**src/rtl/alu_4bit.sv**
```systemverilog
// Registered 4-bit ALU: 3-bit opcode, 5-bit result with carry/borrow/shift-out in bit 4, one-cycle latency.
// Define ALU_4BIT_FLAGS_EN to add the registered zero and signed-overflow flag outputs.
module alu_4bit (
    input  logic       clk,
    input  logic       rst_n,
    input  logic [3:0] A,
    input  logic [3:0] B,
    input  logic [2:0] op,
    input  logic       in_valid,
    output logic [4:0] out,
    output logic       out_valid
`ifdef ALU_4BIT_FLAGS_EN
    ,
    output logic       zero,
    output logic       ovf
`endif
);

    logic [4:0] res_next;

    always_comb begin
        res_next = 5'd0;
        case (op)
            3'b000:  res_next = {1'b0, A} + {1'b0, B};
            // Modulo-32 subtraction leaves bit 4 set exactly when A < B.
            3'b001:  res_next = {1'b0, A} - {1'b0, B};
            3'b010:  res_next = {1'b0, A & B};
            3'b011:  res_next = {1'b0, A | B};
            3'b100:  res_next = {1'b0, A ^ B};
            3'b101:  res_next = {1'b0, ~A};
            3'b110:  res_next = {A, 1'b0};
            3'b111:  res_next = {2'b00, A[3:1]};
            default: res_next = 5'd0;
        endcase
    end

    always_ff @(posedge clk) begin
        if (!rst_n) begin
            out       <= 5'd0;
            out_valid <= 1'b0;
        end else begin
            out_valid <= in_valid;
            if (in_valid) begin
                out <= res_next;
            end
        end
    end

`ifdef ALU_4BIT_FLAGS_EN
    logic ovf_next;

    // Signed overflow only has meaning for ADD and SUB; every other opcode reports 0.
    always_comb begin
        ovf_next = 1'b0;
        case (op)
            3'b000:  ovf_next = (A[3] == B[3]) && (res_next[3] != A[3]);
            3'b001:  ovf_next = (A[3] != B[3]) && (res_next[3] != A[3]);
            default: ovf_next = 1'b0;
        endcase
    end

    always_ff @(posedge clk) begin
        if (!rst_n) begin
            zero <= 1'b0;
            ovf  <= 1'b0;
        end else if (in_valid) begin
            zero <= (res_next[3:0] == 4'd0);
            ovf  <= ovf_next;
        end
    end
`endif

endmodule

```
**config.mk**
```make
export PLATFORM = ihp-sg13g2
export DESIGN_NAME = alu_4bit
export DESIGN_NICKNAME = d
export VERILOG_FILES = /design/src/rtl/alu_4bit.sv
export SDC_FILE = /design/constraint.sdc
export NUM_CORES = 1
export LEC_CHECK = 0
export BUFFER_PORTS_ARGS = -buffer_cell sg13g2_buf_2
export CAP_MARGIN = 5
export CORE_AREA = 18 18 81 84
export CTS_CLUSTER_DIAMETER = 150
export CTS_CLUSTER_SIZE = 5
export DETAILED_ROUTE_END_ITERATION = 16
export DIE_AREA = 0 0 99 102
export GPL_ROUTABILITY_DRIVEN = 0
export SLEW_MARGIN = 25
export SYNTH_ARGS = -nofsm -noshare
export SYNTH_HDL_FRONTEND = slang
export SYNTH_SLANG_ARGS = --single-unit
```
**constraint.sdc**
```tcl
create_clock -name clk -period 1.5 [get_ports clk]
set_input_delay 0.075 -clock clk [delete_from_list [all_inputs] [get_ports clk]]
set_output_delay 0.075 -clock clk [all_outputs]
set_load 0.05 [all_outputs]
```
==> summary.md <==
| Metric | Value |
|---|---|
| Outcome | finished clean |
| Io pins | 20 |
| Gr busiest metal | Metal2 |
| CTS tree | done |
| Clk sinks | 6 |
| PwrDens | 307 nW/um^2 |
| Layout fillers | 288 |
| Area grow syn2layout | 14.3% |
| Flops & latches, synth | 6 |
| Hold Path Class | in -> reg |
| CP max stage delay | 0.17 ns |
| Fin Hold WS | 0.100 ns |
| First-pass GRT wire length | 4.54 mm |
| Initial DRC Count | 55 |
| Post-CTS setup buffers | 0 |
| Worst slew pin tran | 0.197 ns |
| Sequential power share | 50.9% |
| DR DRC count | 0 |
| Int Power | 329 uW |
| Commonest cells after routing, fill and taps aside | 22 x buf_2, 13 x a21oi_1, 12 x o21ai_1, 9 x nand2_1 |
| Data required time of the worst path | 1.53 ns |
| Cts-stage hold buffer count | 0 |
| Synth top area cells | dfrbpq_1 22%, a21oi_1 9.0%, o21ai_1 8.3% |
| Routed wire per std cell | 21.1 um |
| LEAKAGE | 0.158 uW |
| Relative slew margins | 92.2% |
| Die width | 99 um |
| Final slew viol count | 0 |
| N_taps | 0 |
| Sw frac | 28.5% |
| VDD IR max | 0.942 mV |
| Clk pwr share | 15.8% |
| Core area | 4010 sq um |
| Layout cell share with drive strength beyond 1 | 17.8% |
| Pins over their fanout limit | 0 |
| Clock latency on the worst-skew pair | 0.14 ns |
| Avg Cell Area, Syn | 12.2 sq um |
| Global route overflow | 0 |
| Post-Syn Instances | 107 |
| Part of the cycle the worst path needs | 70.2% |
| Clock skew | 0 ns |
| NetSw | 131 uW |
| Final TNS setup | 0 ns |
| Final hold violations | 0 |
| Arrival time of the worst setup path | 1.08 ns |
| Number of port buffers | 19 |
| Metal2 Track Usage GR | 11.6% |
| CP cell instances | buf_2 > nor2_2 > a21oi_1 > xnor2_1 > o21ai_1 > nand3_1 > a21o_1 > nand3b_1 |
| Initial antenna violation count | 0 |
| Num CTS Buffers | 3 |
| CP Capture Type | register |
| Die Ht | 102 um |
| DP Wirelength | 2.30 mm |
| Rows | 17 |
| Aggregate routed wire length | 2.84 mm |
| Die area | 10100 sq um |
| ANT cells | 0 |
| Largest net degree at the start of global routing | 9 |
| Post-synth top flop | dfrbpq_1 |
| Grt Metal3 use | 5.39% |
| Slowest CP cell | xnor2_1 |
| MaxCap Viol Count | 0 |
| Yosys top cell by area | dfrbpq_1 |
| Crit path max fanout | 7 |
| Endpoints failing setup | 0 |
| Via count | 803 |
| Cell Area, Synth | 1310 sq um |
| Synth top area share | 22.4% |
| Count of cell types in the netlist | 27 |
| Starting density of the core | 32.7% |
| Most common cell after layout, fill and taps aside | buf_2 |
| All-Layer GR Usage | 4.08% |
| PostCTS Resize Cnt | 0 |
| Number of synthesis warnings | 1 |
| CTS max path bufs | 2 |
| Vias per inst | 5.95 |
| Startpoint types | input port |
| Combinational Power Share | 33.2% |
| F_max | 950 MHz |
| Worst-path clk slew | 0.04 ns |
| # H-tree levels | 1 |
| Number of global-route vias before repair | 729 |
| Global Route Metal4 Usage | 0% |
| Drt pass-1 iters | 4 |
| Critical path class | in -> reg |
| Post-DRT Antenna Nets | 0 |
| RSZ-0062 raised after global routing | no |
| Nets@finish | 151 |
| Min Tclk post-route | 1.05 ns |
| Clk Tree Root Cell | buf_2 |
| Sequential fraction of the synthesis area | 22.4% |
==> cell usage after synthesis (all sizes together), types with 5 or more instances <==
library cell	n
inv	8
nand2b	5
dfrbpq	6
nor2	9
buf	6
o21ai	12
nand2	9
xnor2	7
a21oi	13
a22oi	5
==> flip-flops by register name, indices dropped and copies added (netlist names) <==
signal / cells
out: 5
out_valid: 1
==> final timing paths <==
| path | start | endpoint | slack [ns] | cells after the start |
|---|---|---|---|---|
| setup / recovery | op[2] | out[4] | 0.45 | 8 |
| setup reg to reg | out[4] | out[4] | 0.72 | 5 |
| hold / removal | in_valid | out_valid | 0.10 | 2 |
| hold reg to reg | out[0] | out[0] | 0.31 | 2 |
==> power groups by stage <==
stage                     Clock [uW]  Combinational (uW)  Sequential [uW]
after global placement             0                 148              236
after CTS                       76.1                 152              234
after floorplan                    0                89.8              256
final                           72.8                 153              234
after global routing            82.6                 169              234
after detailed placement           0                 151              236
==> cell families (layout without fill, tap and decap cells) <==
kind of cell / count (synthesis) / count (layout) / share of synthesized area (%)
buffers and inverters: 14 / 37 / 10.9
and+or+nand+nor: 39 / 39 / 25.5
other: 1 / 6 / 0.554
xor gates and xnor gates: 9 / 9 / 9.97
DFF: 6 / 6 / 22.4
AOI/OAI and AO/OA: 36 / 36 / 27.8
muxes: 2 / 2 / 2.77
==> layer usage <==
metal	vias up	wire, um	share of wire [%]
Metal2	365	1640	58
Metal5	-	0	0
Metal1	424	-	-
Metal4	0	68	2.4
Metal3	14	1140	40
==> critical path: cells and delay by family <==
family | cells | cell delay [ns]
AOI/OAI and AO/OA | 3 | 0.40
buffers and inverters | 1 | 0.10
and+or+nand+nor | 3 | 0.32
xor gates and xnor gates | 1 | 0.17
==> through the flow <==
step / utilization, % / cells / worst slack (ns) / total power [uW] / area [sq um]
after floorplan: - / 112 / 0.559 / 346 / 1350
after detailed placement: 36.7 / 132 / 0.313 / 387 / 1470
after CTS: 37.3 / 135 / 0.464 / 462 / 1500
final: 37.3 / 135 / 0.447 / 460 / 1500
after global placement: 36.7 / 132 / 0.350 / 384 / 1470
after global routing: 37.3 / 135 / 0.366 / 486 / 1500
==> cell type report <==
cell class / instances / area [sq um] / area share [%]
Timing Repair Buffer: 26 / 223 / 14.9
Clock buffer: 3 / 27.2 / 1.82
Sequential cell: 6 / 294 / 19.6
Inverter: 8 / 43.5 / 2.91
Tie cell: 6 / 43.5 / 2.91
Multi-Input combinational cell: 86 / 865 / 57.8
Power figures use the tool's default switching activity.
